### config.mk
export PLATFORM = asap7
export DESIGN_NAME = ccir656_rx_flat
export DESIGN_NICKNAME = d
export VERILOG_FILES = /design/src/rtl/ccir656_pkg.sv /design/src/rtl/ccir656_rx_if.sv /design/src/rtl/ccir656_xy_check.sv /design/src/rtl/ccir656_rx.sv /design/src/flat_wrapper.sv
export SDC_FILE = /design/constraint.sdc
export NUM_CORES = 1
export LEC_CHECK = 0
export BUFFER_PORTS_ARGS = -buffer_cell BUFx2_ASAP7_75t_R
export CAP_MARGIN = 5
export CORE_MARGIN = 1
export CORE_UTILIZATION = 50
export CORNER = TC
export DETAILED_ROUTE_END_ITERATION = 6
export GPL_TIMING_DRIVEN = 0
export PLACE_DENSITY_LB_ADDON = 0.05
export SLEW_MARGIN = 0
export SYNTH_ARGS = -nofsm -noshare
export SYNTH_HDL_FRONTEND = slang
export SYNTH_SLANG_ARGS = --single-unit
### constraint.sdc
# times in ps, capacitances in fF
create_clock -name clk27M -period 1010 [get_ports clk27M]
set_clock_uncertainty 5 [all_clocks]
set_input_delay 101 -clock clk27M [delete_from_list [all_inputs] [get_ports clk27M]]
set_output_delay 101 -clock clk27M [all_outputs]
set_load 10 [all_outputs]
### src/rtl/ccir656_pkg.sv
// Shared definitions for the BT.656 / CCIR656 generator and receiver:
// preamble bytes, XY bit layout, receiver FSM states and protection bits.
package ccir656_pkg;

  // Timing reference preamble: FF 00 00 XY
  localparam logic [7:0] PRE_FF = 8'hFF;
  localparam logic [7:0] PRE_00 = 8'h00;

  // XY byte layout: 1 F V H P3 P2 P1 P0
  localparam int XY_ONE_BIT  = 7;
  localparam int XY_F_BIT    = 6;
  localparam int XY_V_BIT    = 5;
  localparam int XY_H_BIT    = 4;
  localparam int XY_PROT_MSB = 3;

  // Named XY codes (SAV has H=0, EAV has H=1)
  localparam logic [7:0] XY_SAV_F0_V0 = 8'h80;
  localparam logic [7:0] XY_EAV_F0_V0 = 8'h9D;
  localparam logic [7:0] XY_SAV_F0_V1 = 8'hAB;
  localparam logic [7:0] XY_EAV_F0_V1 = 8'hB6;
  localparam logic [7:0] XY_SAV_F1_V0 = 8'hC7;
  localparam logic [7:0] XY_EAV_F1_V0 = 8'hDA;
  localparam logic [7:0] XY_SAV_F1_V1 = 8'hEC;
  localparam logic [7:0] XY_EAV_F1_V1 = 8'hF1;

  // Receiver preamble search / active region states
  typedef enum logic [2:0] {
    ST_SEARCH,
    ST_P1,
    ST_P2,
    ST_P3,
    ST_ACTIVE
  } rx_state_t;

  // Protection bits {P3,P2,P1,P0} for a given F/V/H
  function automatic logic [3:0] xy_prot(input logic f, input logic v, input logic h);
    return {v ^ h, f ^ h, f ^ v, f ^ v ^ h};
  endfunction

  // Full XY byte for a given F/V/H, as emitted by the generator
  function automatic logic [7:0] xy_code(input logic f, input logic v, input logic h);
    return {1'b1, f, v, h, xy_prot(f, v, h)};
  endfunction

endpackage

### src/rtl/ccir656_rx_if.sv
// Byte stream in, decoded pixel stream and status out.
// master: stream source / consumer side; slave: the receiver.
interface ccir656_rx_if;
  logic [7:0]  din;
  logic [7:0]  pix_data;
  logic        pix_valid;
  logic [10:0] sample_cnt;
  logic [9:0]  line_cnt;
  logic        field;
  logic        vblank;
  logic        hblank;
  logic        sav_pulse;
  logic        eav_pulse;
  logic        xy_err;
  logic        line_err;
  logic        locked;

  modport master (
    output din,
    input  pix_data, pix_valid, sample_cnt, line_cnt, field, vblank, hblank,
    input  sav_pulse, eav_pulse, xy_err, line_err, locked
  );

  modport slave (
    input  din,
    output pix_data, pix_valid, sample_cnt, line_cnt, field, vblank, hblank,
    output sav_pulse, eav_pulse, xy_err, line_err, locked
  );
endinterface

### src/rtl/ccir656_xy_check.sv
// Combinational XY decode: extracts F/V/H and flags a well-formed code
// (fixed 1 in bit 7 and matching protection bits).
module ccir656_xy_check
  import ccir656_pkg::*;
(
  input  logic [7:0] xy,
  output logic       f,
  output logic       v,
  output logic       h,
  output logic       ok
);

  assign f  = xy[XY_F_BIT];
  assign v  = xy[XY_V_BIT];
  assign h  = xy[XY_H_BIT];
  assign ok = xy[XY_ONE_BIT] && (xy[XY_PROT_MSB:0] == xy_prot(f, v, h));

endmodule

### src/rtl/ccir656_rx.sv
// BT.656 byte-stream receiver: finds FF 00 00 XY timing references,
// tracks F/V/H, outputs active bytes with indices and lock status.
// All outputs are registered and appear the cycle after the causing byte.
module ccir656_rx
  import ccir656_pkg::*;
#(
  parameter int ACTIVE_SAMPLES = 1440,
  parameter int LOCK_LINES     = 2
) (
  input logic         clk27M,
  input logic         rst,
  ccir656_rx_if.slave bus
);

  localparam int               LOCK_TARGET = 2 * LOCK_LINES;
  localparam int               LOCK_W      = $clog2(LOCK_TARGET + 1);
  localparam logic [LOCK_W-1:0] LOCK_MAX   = LOCK_W'(LOCK_TARGET);
  localparam logic [LOCK_W-1:0] LOCK_PRE   = LOCK_W'(LOCK_TARGET - 1);
  localparam logic [LOCK_W-1:0] LOCK_ONE   = LOCK_W'(1);
  localparam logic [10:0]       LAST_IDX   = 11'(ACTIVE_SAMPLES - 1);
  localparam logic [9:0]        LINE_MAX   = '1;

  // Everything the receiver remembers besides the FSM state
  typedef struct packed {
    logic [7:0]        pix_data;
    logic              pix_valid;
    logic [10:0]       sample_cnt;
    logic [9:0]        line_cnt;
    logic              field;
    logic              vblank;
    logic              hblank;
    logic              sav_pulse;
    logic              eav_pulse;
    logic              xy_err;
    logic              line_err;
    logic              locked;
    logic [10:0]       act_idx;    // index of the next active byte
    logic              have_code;  // a valid code has been seen since reset
    logic              last_h;     // H of that last valid code
    logic [LOCK_W-1:0] lock_cnt;   // consecutive well-ordered codes
  } rx_regs_t;

  rx_state_t state_q, state_d;
  rx_regs_t  r_q, r_d;

  logic xy_f, xy_v, xy_h, xy_ok;
  logic code_ok;   // valid XY accepted this cycle
  logic seq_bad;   // valid code repeats the previous H
  logic ff_abort;  // FF found inside the active region

  ccir656_xy_check u_xy_check (
    .xy (bus.din),
    .f  (xy_f),
    .v  (xy_v),
    .h  (xy_h),
    .ok (xy_ok)
  );

  // FSM state register
  // NOTE: sequential state is written with non-blocking assignments so every
  // flop samples the pre-edge values, independent of block ordering.
  always_ff @(posedge clk27M or negedge rst) begin
    if (!rst) state_q <= ST_SEARCH;
    else      state_q <= state_d;
  end

  // Output, counter and lock registers
  always_ff @(posedge clk27M or negedge rst) begin
    if (!rst) r_q <= '0;
    else      r_q <= r_d;
  end

  // Preamble search, XY handling, active capture and lock tracking
  always_comb begin
    // NOTE: every variable gets a default first so no path leaves one
    // unassigned, which would otherwise infer a latch.
    state_d     = state_q;
    r_d         = r_q;
    r_d.pix_valid = 1'b0;
    r_d.sav_pulse = 1'b0;
    r_d.eav_pulse = 1'b0;
    r_d.xy_err    = 1'b0;
    r_d.line_err  = 1'b0;
    code_ok     = 1'b0;
    seq_bad     = 1'b0;
    ff_abort    = 1'b0;

    unique case (state_q)
      ST_SEARCH: begin
        if (bus.din == PRE_FF) state_d = ST_P1;
      end

      ST_P1: begin
        if      (bus.din == PRE_00) state_d = ST_P2;
        else if (bus.din == PRE_FF) state_d = ST_P1;
        else                        state_d = ST_SEARCH;
      end

      ST_P2: begin
        if      (bus.din == PRE_00) state_d = ST_P3;
        else if (bus.din == PRE_FF) state_d = ST_P1;
        else                        state_d = ST_SEARCH;
      end

      ST_P3: begin
        state_d = ST_SEARCH;
        if (xy_ok) begin
          code_ok       = 1'b1;
          seq_bad       = r_q.have_code && (r_q.last_h == xy_h);
          r_d.field     = xy_f;
          r_d.vblank    = xy_v;
          r_d.hblank    = xy_h;
          r_d.have_code = 1'b1;
          r_d.last_h    = xy_h;
          if (xy_h) begin
            // EAV: count lines within a field, restart on field change
            r_d.eav_pulse = 1'b1;
            if (xy_f != r_q.field)            r_d.line_cnt = '0;
            else if (r_q.line_cnt != LINE_MAX) r_d.line_cnt = r_q.line_cnt + 10'd1;
          end else begin
            // SAV: start the active region
            r_d.sav_pulse  = 1'b1;
            r_d.sample_cnt = '0;
            r_d.act_idx    = '0;
            state_d        = ST_ACTIVE;
          end
        end else begin
          r_d.xy_err = 1'b1;
        end
      end

      ST_ACTIVE: begin
        if (bus.din == PRE_FF) begin
          // A preamble inside the active region truncates the line
          ff_abort = 1'b1;
          state_d  = ST_P1;
        end else begin
          r_d.pix_data   = bus.din;
          r_d.pix_valid  = ~r_q.vblank;
          r_d.sample_cnt = r_q.act_idx;
          r_d.act_idx    = r_q.act_idx + 11'd1;
          if (r_q.act_idx == LAST_IDX) state_d = ST_SEARCH;
        end
      end

      default: state_d = ST_SEARCH;
    endcase

    r_d.line_err = seq_bad | ff_abort;

    // Any error drops lock at once; well-ordered codes build it back up
    if (r_d.xy_err || r_d.line_err) begin
      r_d.lock_cnt = '0;
      r_d.locked   = 1'b0;
    end else if (code_ok) begin
      if (r_q.lock_cnt != LOCK_MAX) r_d.lock_cnt = r_q.lock_cnt + LOCK_ONE;
      if (r_q.lock_cnt >= LOCK_PRE) r_d.locked = 1'b1;
    end
  end

  assign bus.pix_data   = r_q.pix_data;
  assign bus.pix_valid  = r_q.pix_valid;
  assign bus.sample_cnt = r_q.sample_cnt;
  assign bus.line_cnt   = r_q.line_cnt;
  assign bus.field      = r_q.field;
  assign bus.vblank     = r_q.vblank;
  assign bus.hblank     = r_q.hblank;
  assign bus.sav_pulse  = r_q.sav_pulse;
  assign bus.eav_pulse  = r_q.eav_pulse;
  assign bus.xy_err     = r_q.xy_err;
  assign bus.line_err   = r_q.line_err;
  assign bus.locked     = r_q.locked;

endmodule

### src/flat_wrapper.sv
// flat-port wrapper written by rule: the top's interface ports become plain ports
module ccir656_rx_flat import ccir656_pkg::*;
#(
  parameter int ACTIVE_SAMPLES = 1440,
  parameter int LOCK_LINES     = 2
)
  (clk27M, rst, bus_din, bus_pix_data, bus_pix_valid, bus_sample_cnt, bus_line_cnt, bus_field, bus_vblank, bus_hblank, bus_sav_pulse, bus_eav_pulse, bus_xy_err, bus_line_err, bus_locked);
  ccir656_rx_if bus_i ();
  input logic clk27M;
  input logic rst;
  input wire logic [$bits(bus_i.din)-1:0] bus_din;
  output wire logic [$bits(bus_i.pix_data)-1:0] bus_pix_data;
  output wire logic [$bits(bus_i.pix_valid)-1:0] bus_pix_valid;
  output wire logic [$bits(bus_i.sample_cnt)-1:0] bus_sample_cnt;
  output wire logic [$bits(bus_i.line_cnt)-1:0] bus_line_cnt;
  output wire logic [$bits(bus_i.field)-1:0] bus_field;
  output wire logic [$bits(bus_i.vblank)-1:0] bus_vblank;
  output wire logic [$bits(bus_i.hblank)-1:0] bus_hblank;
  output wire logic [$bits(bus_i.sav_pulse)-1:0] bus_sav_pulse;
  output wire logic [$bits(bus_i.eav_pulse)-1:0] bus_eav_pulse;
  output wire logic [$bits(bus_i.xy_err)-1:0] bus_xy_err;
  output wire logic [$bits(bus_i.line_err)-1:0] bus_line_err;
  output wire logic [$bits(bus_i.locked)-1:0] bus_locked;
  assign bus_i.din = bus_din;
  assign bus_pix_data = bus_i.pix_data;
  assign bus_pix_valid = bus_i.pix_valid;
  assign bus_sample_cnt = bus_i.sample_cnt;
  assign bus_line_cnt = bus_i.line_cnt;
  assign bus_field = bus_i.field;
  assign bus_vblank = bus_i.vblank;
  assign bus_hblank = bus_i.hblank;
  assign bus_sav_pulse = bus_i.sav_pulse;
  assign bus_eav_pulse = bus_i.eav_pulse;
  assign bus_xy_err = bus_i.xy_err;
  assign bus_line_err = bus_i.line_err;
  assign bus_locked = bus_i.locked;
  ccir656_rx #(.ACTIVE_SAMPLES(ACTIVE_SAMPLES), .LOCK_LINES(LOCK_LINES)) u_core (.clk27M(clk27M), .rst(rst), .bus(bus_i));
endmodule
==> flow_summary.yaml, run 1 <==
power:
  comb_power_share: 0.428
  powerDensity_mw_per_mm2: 3303
  power_switching_w: 0.00007724
  internal_power_w: 0.0001009
  p_clk_frac: 0.182
  p_leak_nw: 42.52
  peakVddDrop_mv: 0.8983
  switching_share: 0.4334
  sequentialPowerShare: 0.390
finish:
  fillCellCount: 532
  synthToLayoutAreaGrowth_pct: 18.74
  drive_gt1_frac: 0.3182
  antenna_cells: 0
  nets: 449
placed_design:
  gp_congestion: 0.5330
  dp_hpwl_um: 587.3
  port-buffer-count: 45
cts:
  clk_path_buf_depth: 2
  cts_buffers: 5
  cts.htree.levels: 2
  cts_setup_buffers: 0
  clk_latency_ps: 60
  cts.sinks: 56
  postCtsHoldBufs: 0
  cts-root-buf: "BUFx2"
  ctsResizeCount: 0
  clkTransAtPathRegs_ps: 52
  cts_tree: "done"
timing:
  setup-tns-final_ps: 0
  worstMarginPinSlew_ps: 248.2
  setup-violations-final: 0
  max-slew-margin-rel: 0.2243
  post-route-period-util: 0.3475
  holdWs_ps: 48.49
  clock.fmax_mhz: 2849
  hold_viol: 0
  min_period_ps: 351.0
  grt_setup_unrepaired: "false"
  slew_viol_final: 0
logic_synthesis:
  netlist_top_cells_count: "56 x DFFASRHQNx1, 54 x INVx1, 36 x BUFx2, 24 x OR3x1, 22 x AO21x1"
  yosysWarningCount: 1
  yosysMostFrequentCell: "DFFASRHQNx1"
  yosysTopAreaCellShare: 0.4671
  synthTopCellsByArea: "DFFASRHQNx1 47%, BUFx2 5.8%, INVx1 5.2%"
  synthCells: 332
  async_flop_share: 1.000
  avgSynthCellArea_sq_um: 0.1369
  synth_flop_cell: "DFFASRHQNx1"
  yosysTopAreaCell: "DFFASRHQNx1"
  yosysSeqAreaShare: 0.4671
  syn_area_sq_um: 45.45
  ys_ff_latch: 56
  synth.distinct_cells: 34
die:
  ioPinCount: 48
  die_area_sq_um: 133.0
  start_util: 0.5060
  die_x_um: 11.53
  rows: 35
  die_h_um: 11.53
  design.core.area_sq_um: 89.81
global_routing:
  grt_pass1_wl_um: 1368
  gr-total-overflow: 0
  grt_max_degree: 57
  grt_pass1_vias: 2976
  grt_util_all_layers: 0.07634
min_path:
  hold_path_class: "flop to flop"
setup_path:
  startpoint_type: "flop"
  worstSetupPathType: "flop to flop"
  critPathMaxFanout: 10
  endpoint_kind: "flop"
  worst_ep_required_time_ps: 1052
  crit_arrival_ps: 393
route:
  vias: 3102
  via_per_inst: 6.082
  finalWirelength_um: 790
  detail-route-antenna-nets: 0
  drt_pass1_iterations: 3
  wl_per_cell_um: 1.549
  drt-initial-drc-count: 93
  route.detailed.drc: 0
job:
  drv_cap: 0
outcome:
  status: "finished clean"
## worst paths after layout
kind / end / slack (ps) / depth (start not counted) / start
hold / removal: u_core.bus.sample_cnt[4]$_DFFE_PN0P_ / 48 / 1 / u_core.r_q[9]$_DFFE_PN0P_
max in group asynchronous: u_core.bus.sample_cnt[10]$_DFFE_PN0P_ / 867 / 1 / rst
setup reg to reg: u_core.bus.line_cnt[5]$_DFFE_PN0P_ / 659 / 7 / u_core.bus.line_cnt[1]$_DFFE_PN0P_
min in group asynchronous: u_core.r_q[2]$_DFFE_PN0P_ / 79 / 1 / rst
hold reg to reg: u_core.bus.sample_cnt[4]$_DFFE_PN0P_ / 48 / 1 / u_core.r_q[9]$_DFFE_PN0P_
setup / recovery: u_core.bus.line_cnt[5]$_DFFE_PN0P_ / 659 / 7 / u_core.bus.line_cnt[1]$_DFFE_PN0P_
## critical path, stage by stage (launching register included)
cell	delay [ps]
DFFASRHQNx1	90
OR3x1	48
OR4x1	58
OR4x1	43
AND5x1	30
BUFx6f	26
AO21x1	27
OAI21x1	9
## flip-flops by register name (all words and copies together) (netlist names)
name / cells
u_core.bus.sav_pulse: 1
u_core.r_q: 16
u_core.bus.vblank: 1
u_core.bus.pix_data: 8
u_core.bus.sample_cnt: 11
u_core.bus.locked: 1
u_core.bus.pix_valid: 1
u_core.bus.line_cnt: 10
u_core.bus.xy_err: 1
u_core.bus.eav_pulse: 1
u_core.state_q: 3
u_core.bus.line_err: 1
u_core.bus.field: 1
## placed cells by master (no fill, tap or decap), types with 3 or more instances in the layout
cell,count
AND2x2,15
AND3x1,11
AND4x1,8
AO21x1,22
AO21x2,3
AOI21x1,7
BUFx2,86
BUFx6f,3
DFFASRHQNx1,56
INVx1,54
NAND2x1,13
NOR2x1,11
OA211x2,5
OAI21x1,18
OR2x2,6
OR3x1,24
OR4x1,8
TIEHIx1,56
XNOR2x2,5
XOR2x2,6
## cells by family (layout without fill, tap and decap cells)
logic type                count (synthesis)  after routing  share of synthesized area
buffers and inverters                    97            150                     0.1270
and+or+nand+nor                         100            100                     0.2002
AOI/OAI and AO/OA                        67             67                     0.1659
other                                     1             56                  0.0009625
xor gates and xnor gates                 11             11                    0.03882
DFF                                      56             56                     0.4671
## through the flow
stage / worst slack, ps / power [W] / cells / area (sq um) / util
floorplan: 668.6 / 0.0001335 / 387 / 47.85 / -
global placement: 646.8 / 0.0001473 / 502 / 53.17 / 0.5920
detailed placement: 645.5 / 0.0001479 / 502 / 53.17 / 0.5920
CTS: 659.1 / 0.0001794 / 510 / 53.96 / 0.6008
global route: 649.2 / 0.0001844 / 510 / 53.96 / 0.6008
finish: 659.0 / 0.0001782 / 510 / 53.96 / 0.6008
## final cells by class
type                            instances  area (sq um)  share of cell area
Buffer                                 42         3.353             0.06215
Clock buffer                            7        0.7144             0.01324
Clock inverter                          1       0.07290            0.001351
Inverter                               55         2.420             0.04485
Multi-Input combinational cell        178         18.40              0.3410
Sequential cell                        56         21.23              0.3934
Tap cell                               70         2.041             0.03783
Tie cell                               56         2.449             0.04539
Timing Repair Buffer                   45         3.281             0.06079
## power groups by stage
stage | logic (W) | clock network (W) | registers, W
after floorplan | 0.0000630 | 0 | 0.0000704
after global placement | 0.0000761 | 0 | 0.0000712
after detailed placement | 0.0000765 | 0 | 0.0000714
after CTS | 0.0000768 | 0.0000332 | 0.0000694
after global routing | 0.0000793 | 0.0000349 | 0.0000702
final | 0.0000763 | 0.0000325 | 0.0000695
## metal layers
| metal | wire length [um] | part of all wire | vias up | GRT usage |
|---|---|---|---|---|
| M1 | - | - | 1218 | - |
| M2 | 310 | 0.39 | 1688 | 0.1788 |
| M3 | 390 | 0.49 | 163 | 0.1538 |
| M4 | 60 | 0.076 | 33 | 0.01943 |
| M5 | 28 | 0.035 | 0 | 0.02168 |
| M6 | 0 | 0 | 0 | 0 |
| M7 | 0 | 0 | - | 0 |
Power figures use the tool's default switching activity.
==> inputs of run 2 (changes only) <==
- ABC_AREA: unset -> 1
- clock period: 1010 -> 335 ps (I/O delays scaled with it)
==> flow_summary.yaml, run 2 <==
logic_synthesis:
  netlist_top_cells_count: "66 x INVx1, 56 x DFFASRHQNx1, 50 x NOR2x1, 49 x NAND2x1, 32 x BUFx2"
  yosysTopAreaCellShare: 0.3991
  yosys.area_share.simple: 0.2925
  syn_area_sq_um: 53.19
  synth.distinct_cells: 30
  synth_flop_cell: "DFFASRHQNx1"
  synthCells: 409
  synth_compound_area_frac: 0.1384
  synthTopCellsByArea: "DFFASRHQNx1 40%, NOR2x1 8.2%, NAND2x1 8.1%"
  yosysMostFrequentCell: "INVx1"
  yosysSeqAreaShare: 0.3991
  yosysTopAreaCell: "DFFASRHQNx1"
  avgSynthCellArea_sq_um: 0.1300
  ys_ff_latch: 56
  synth_xor_area_frac: 0.04605
  yosysWarningCount: 1
  yosys.area_share.adder: 0
  synth_comb_area_leader: "simple AND/OR/NAND/NOR gates"
  async_flop_share: 1.000
route:
  vias: 3481
  via_per_inst: 5.754
  detail-route-antenna-nets: 0
  drt-initial-drc-count: 52
  drt_pass1_iterations: 3
  wl_per_cell_um: 1.463
  finalWirelength_um: 885
  route.detailed.drc: 0
placed_design:
  dp.cells: 583
  dpl_cell_area_sq_um: 61.03
  gp_congestion: 0.5502
  dp_hpwl_um: 680.8
  port-buffer-count: 45
cts:
  clk_path_buf_depth: 2
  cts_buffers: 5
  cts_tree: "done"
  cts.htree.levels: 2
  cts-root-buf: "BUFx2"
  clkTransAtPathRegs_ps: 46
  clk_latency_ps: 59
  cts.sinks: 56
outcome:
  status: "finished clean"
finish:
  finalNonFillerCells: 605
  final_core_util: 0.6149
  final_area_sq_um: 63.03
  largest-register: "u_core.r_q"
  antenna_cells: 0
  layout_common_cells: "87 x BUFx2, 66 x INVx1, 56 x DFFASRHQNx1, 56 x TIEHIx1, 50 x NOR2x1"
  largest_reg_flops: 16
  nets: 540
  fillCellCount: 594
  layout_commonest_cell: "BUFx2"
  drive_gt1_frac: 0.3032
  synthToLayoutAreaGrowth_pct: 18.50
die:
  die_area_sq_um: 151.6
  ioPinCount: 48
  die_h_um: 12.31
  design.core.area_sq_um: 102.5
  rows: 37
  start_util: 0.5189
  die_x_um: 12.31
timing:
  min_period_ps: 324.1
  worstMarginPinSlew_ps: 253.5
  grt_setup_unrepaired: "false"
  post-route-period-util: 0.9675
  clock.fmax_mhz: 3086
  hold_viol: 0
  slew_viol_final: 0
  setup-violations-final: 0
  max-slew-margin-rel: 0.2080
  setup-tns-final_ps: 0
setup_path:
  endpoint_kind: "flop"
  worst_ep_required_time_ps: 373
  timing.rr.end: "u_core.bus.sample_cnt[10]$_DFFE_PN0P_"
  crit_arrival_ps: 362
  worstSetupPathType: "flop to flop"
  critPathMaxFanout: 10
  rr_startpoint: "u_core.state_q[1]$_DFFE_PN0P_"
  reg2reg_depth: 10
  regToRegSetupSlack_ps: 11
  startpoint_type: "flop"
power:
  powerDensity_mw_per_mm2: 4437
  p_leak_nw: 53.72
  peakVddDrop_mv: 2.143
global_routing:
  grt_pass1_vias: 3308
  gr-total-overflow: 0
  grt_max_degree: 57
  grt_util_all_layers: 0.07473
  grt_pass1_wl_um: 1485
min_path:
  hold_depth: 3
  hold_start: "bus_din[5]"
  hold_end: "u_core.bus.vblank$_DFFE_PN0P_"
  hold_path_class: "input port to flop"
job:
  drv_cap: 0
run 2: how the worst max path moves through the flow:
stage | end | slack, ps | startpoint
final | u_core.bus.sample_cnt[10]$_DFFE_PN0P_ | 11 | u_core.state_q[1]$_DFFE_PN0P_
after global placement | u_core.bus.sample_cnt[10]$_DFFE_PN0P_ | -13 | u_core.state_q[0]$_DFFE_PN0P_
after detailed placement | u_core.bus.sample_cnt[10]$_DFFE_PN0P_ | -13 | u_core.state_q[0]$_DFFE_PN0P_
after floorplan | u_core.bus.sample_cnt[0]$_DFFE_PN0P_ | 13 | u_core.state_q[0]$_DFFE_PN0P_
after global routing | u_core.bus.sample_cnt[10]$_DFFE_PN0P_ | 0.06 | u_core.state_q[1]$_DFFE_PN0P_
after CTS | u_core.bus.line_cnt[8]$_DFFE_PN0P_ | 5 | u_core.bus.line_cnt[2]$_DFFE_PN0P_
run 2: cell families (layout without fill, tap and decap cells):
logic type / count (synthesis) / count (layout)
other: 1 / 56
buffers and inverters: 110 / 177
DFF: 56 / 56
and+or+nand+nor: 155 / 155
xor gates and xnor gates: 15 / 15
AOI/OAI and AO/OA: 72 / 72
run 2: metal layers:
| metal | GRT usage | routed length [um] | vias up |
|---|---|---|---|
| M1 | - | - | 1408 |
| M2 | 0.1712 | 350 | 1888 |
| M3 | 0.1513 | 432 | 158 |
| M4 | 0.02248 | 75 | 27 |
| M5 | 0.02105 | 27 | 0 |
| M6 | 0 | 0 | 0 |
| M7 | 0 | 0 | - |
run 2: through the flow:
stage                     power (W)  hold WS (ps)  setup WS, ps
final                     0.0002797         5.510         10.90
after global routing      0.0002904        0.2133       0.05604
after CTS                 0.0002825        0.9955         4.786
after detailed placement  0.0001956         52.88        -13.32
after global placement    0.0001952         52.48        -13.10
after floorplan           0.0001850         7.337         13.30
run 2: power by group:
group	leakage [nW]	total (W)	internal (W)	switching [W]
Sequential	9.55	0.000140	0.000138	0.00000196
Clock	0.716	0.0000880	0.0000311	0.0000570
Combinational	43.4	0.0000521	0.0000181	0.0000340
run 2: timing repair:
action	CTS	global route
hold buffers	2	1
resized for setup	1	0
endpoints found under the hold margin	4	1
endpoints found under the setup margin	14	15
pin swaps	1	2
setup buffers	5	6
run 2: worst max-delay path, stage by stage (launching register included):
cell and delay (ps):
DFFASRHQNx1 80, NAND2x2 25, NOR2x2 18, INVx5 17
AO21x2 20, BUFx6f 21, OA21x2 38, INVx4 13
NAND2x2 19, BUFx6f 25, AO21x2 21
run 2: area by class of cell:
cell class	count	area [sq um]	area share
multi-input cells	242	25.37	0.4025
plain buffers	38	3.208	0.05089
well taps	74	2.158	0.03424
repair buffers	59	4.578	0.07263
inverters	72	3.353	0.05320
clock buffers	8	0.6853	0.01087
flip-flops and latches	56	21.23	0.3368
tie cells	56	2.449	0.03886
==> inputs of run 3 (changes only) <==
- CORE_ASPECT_RATIO: unset -> 0.9
==> flow_summary.yaml, run 3 (synthesized netlist as in run 2, its figures left out) <==
cts:
  clk_path_buf_depth: 2
  clkTransAtPathRegs_ps: 31
  cts_buffers: 5
  cts-root-buf: "BUFx4"
  cts.htree.levels: 2
  cts_tree: "done"
  clk_latency_ps: 60
  cts.sinks: 56
power:
  p_leak_nw: 54.24
  peakVddDrop_mv: 2.505
  powerDensity_mw_per_mm2: 4679
route:
  wl_m2_um: 383
  finalWirelength_um: 880
  drt-initial-drc-count: 49
  drt_pass1_iterations: 2
  via_per_inst: 5.711
  route.detailed.drc: 0
  wl_per_cell_um: 1.462
  wl_m3_um: 383
  vias: 3438
  detail-route-antenna-nets: 0
  wl_m4_um: 83
finish:
  synthToLayoutAreaGrowth_pct: 18.72
  final_area_sq_um: 63.15
  layout_commonest_cell: "BUFx2"
  largest_reg_flops: 16
  largest-register: "u_core.r_q"
  nets: 541
  antenna_cells: 0
  fillCellCount: 606
  layout_common_cells: "79 x BUFx2, 66 x INVx1, 56 x DFFASRHQNx1, 56 x TIEHIx1, 50 x NOR2x1"
  finalNonFillerCells: 602
  drive_gt1_frac: 0.3064
global_routing:
  grt_util_all_layers: 0.07384
  grtUsagem3: 0.1365
  grt_pass1_wl_um: 1470
  grt_pass1_vias: 3200
  grt_max_degree: 57
  gr-total-overflow: 0
  use_m4: 0.02574
  grt_use_m2: 0.1821
  grt.busiest_layer: "M2"
die:
  rows: 35
  die_h_um: 11.78
  die_area_sq_um: 151.7
  die_x_um: 12.87
  ioPinCount: 48
  design.core.area_sq_um: 102.1
  start_util: 0.5211
setup_path:
  startpoint_type: "flop"
  worst_ep_required_time_ps: 375
  crit_arrival_ps: 362
  endpoint_kind: "flop"
  worstSetupPathType: "flop to flop"
  critPathMaxFanout: 10
outcome:
  status: "finished clean"
timing:
  post-route-period-util: 0.9585
  setup-violations-final: 0
  grt_setup_unrepaired: "false"
  worstMarginPinSlew_ps: 245.5
  max-slew-margin-rel: 0.2328
  fin_ws_ps: 13.89
  hold_viol: 0
  clock.fmax_mhz: 3114
  min_period_ps: 321.1
  holdWs_ps: 7.519
  slew_viol_final: 0
placed_design:
  place_ws_ps: -12.74
  gp_congestion: 0.5507
  dp.cells: 579
  port-buffer-count: 45
  dpl_cell_area_sq_um: 60.92
  dp_hpwl_um: 678.3
min_path:
  hold_path_class: "input port to flop"
job:
  drv_cap: 0
[run 3: worst paths after layout]
path | start | to | slack (ps) | cells after the start
hold reg to reg | u_core.bus.line_cnt[9]$_DFFE_PN0P_ | u_core.bus.line_cnt[9]$_DFFE_PN0P_ | 51 | 1
setup / recovery | u_core.state_q[0]$_DFFE_PN0P_ | u_core.bus.sample_cnt[9]$_DFFE_PN0P_ | 14 | 10
min in group asynchronous | rst | u_core.bus.line_cnt[9]$_DFFE_PN0P_ | 12 | 1
setup reg to reg | u_core.state_q[0]$_DFFE_PN0P_ | u_core.bus.sample_cnt[9]$_DFFE_PN0P_ | 14 | 10
max in group asynchronous | rst | u_core.r_q[12]$_DFFE_PN0P_ | 263 | 1
hold / removal | bus_din[2] | u_core.bus.pix_data[2]$_DFFE_PN0P_ | 8 | 3
[run 3: timing repair]
item	CTS	global route
endpoints found under the setup margin	10	19
hold endpoints to repair	3	0
gates cloned	0	0
setup buffers	3	10
hold buffers	2	0
pin swaps	0	2
resized for setup	1	1
[run 3: critical path, cell delays in order (launching register included)]
cell         delay (ps)
DFFASRHQNx1          74
NAND2x2              26
NOR2x2               19
INVx5                17
AO21x2               20
BUFx6f               21
OA21x2               37
INVx4                13
NAND2x2              21
BUFx6f               27
AO21x2               21
[run 3: cell type report]
cell class | instances | area, sq um | share of cell area
plain buffers | 38 | 3.208 | 0.05080
clock buffers | 6 | 0.6853 | 0.01085
clock inverters | 2 | 0.1750 | 0.002771
inverters | 72 | 3.353 | 0.05311
multi-input cells | 242 | 25.38 | 0.4020
flip-flops and latches | 56 | 21.23 | 0.3362
well taps | 70 | 2.041 | 0.03233
tie cells | 56 | 2.449 | 0.03879
repair buffers | 60 | 4.622 | 0.07319
[run 3: report_power, final]
group	switching, W	total, W	internal, W	leakage [nW]
combinational	0.0000338	0.0000519	0.0000181	43.6
clock	0.0000631	0.000104	0.0000405	1.04
sequential	0.00000181	0.000140	0.000138	9.55
total	0.0000987	0.000295	0.000197	54.2
[run 3: per-stage QoR]
stage / TNS, ps / total power [W] / util
after floorplan: 0 / 0.0001850 / -
after global placement: -88.76 / 0.0001952 / 0.5969
after detailed placement: -98.97 / 0.0001954 / 0.5969
after CTS: 0 / 0.0002981 / 0.6094
after global routing: 0 / 0.0003065 / 0.6187
final: 0 / 0.0002955 / 0.6187
[run 3: metal layers]
metal	vias up	share of wire
M7	-	0
M6	0	0
M5	0	0.033
M4	23	0.094
M3	147	0.44
M2	1857	0.44
M1	1411	-
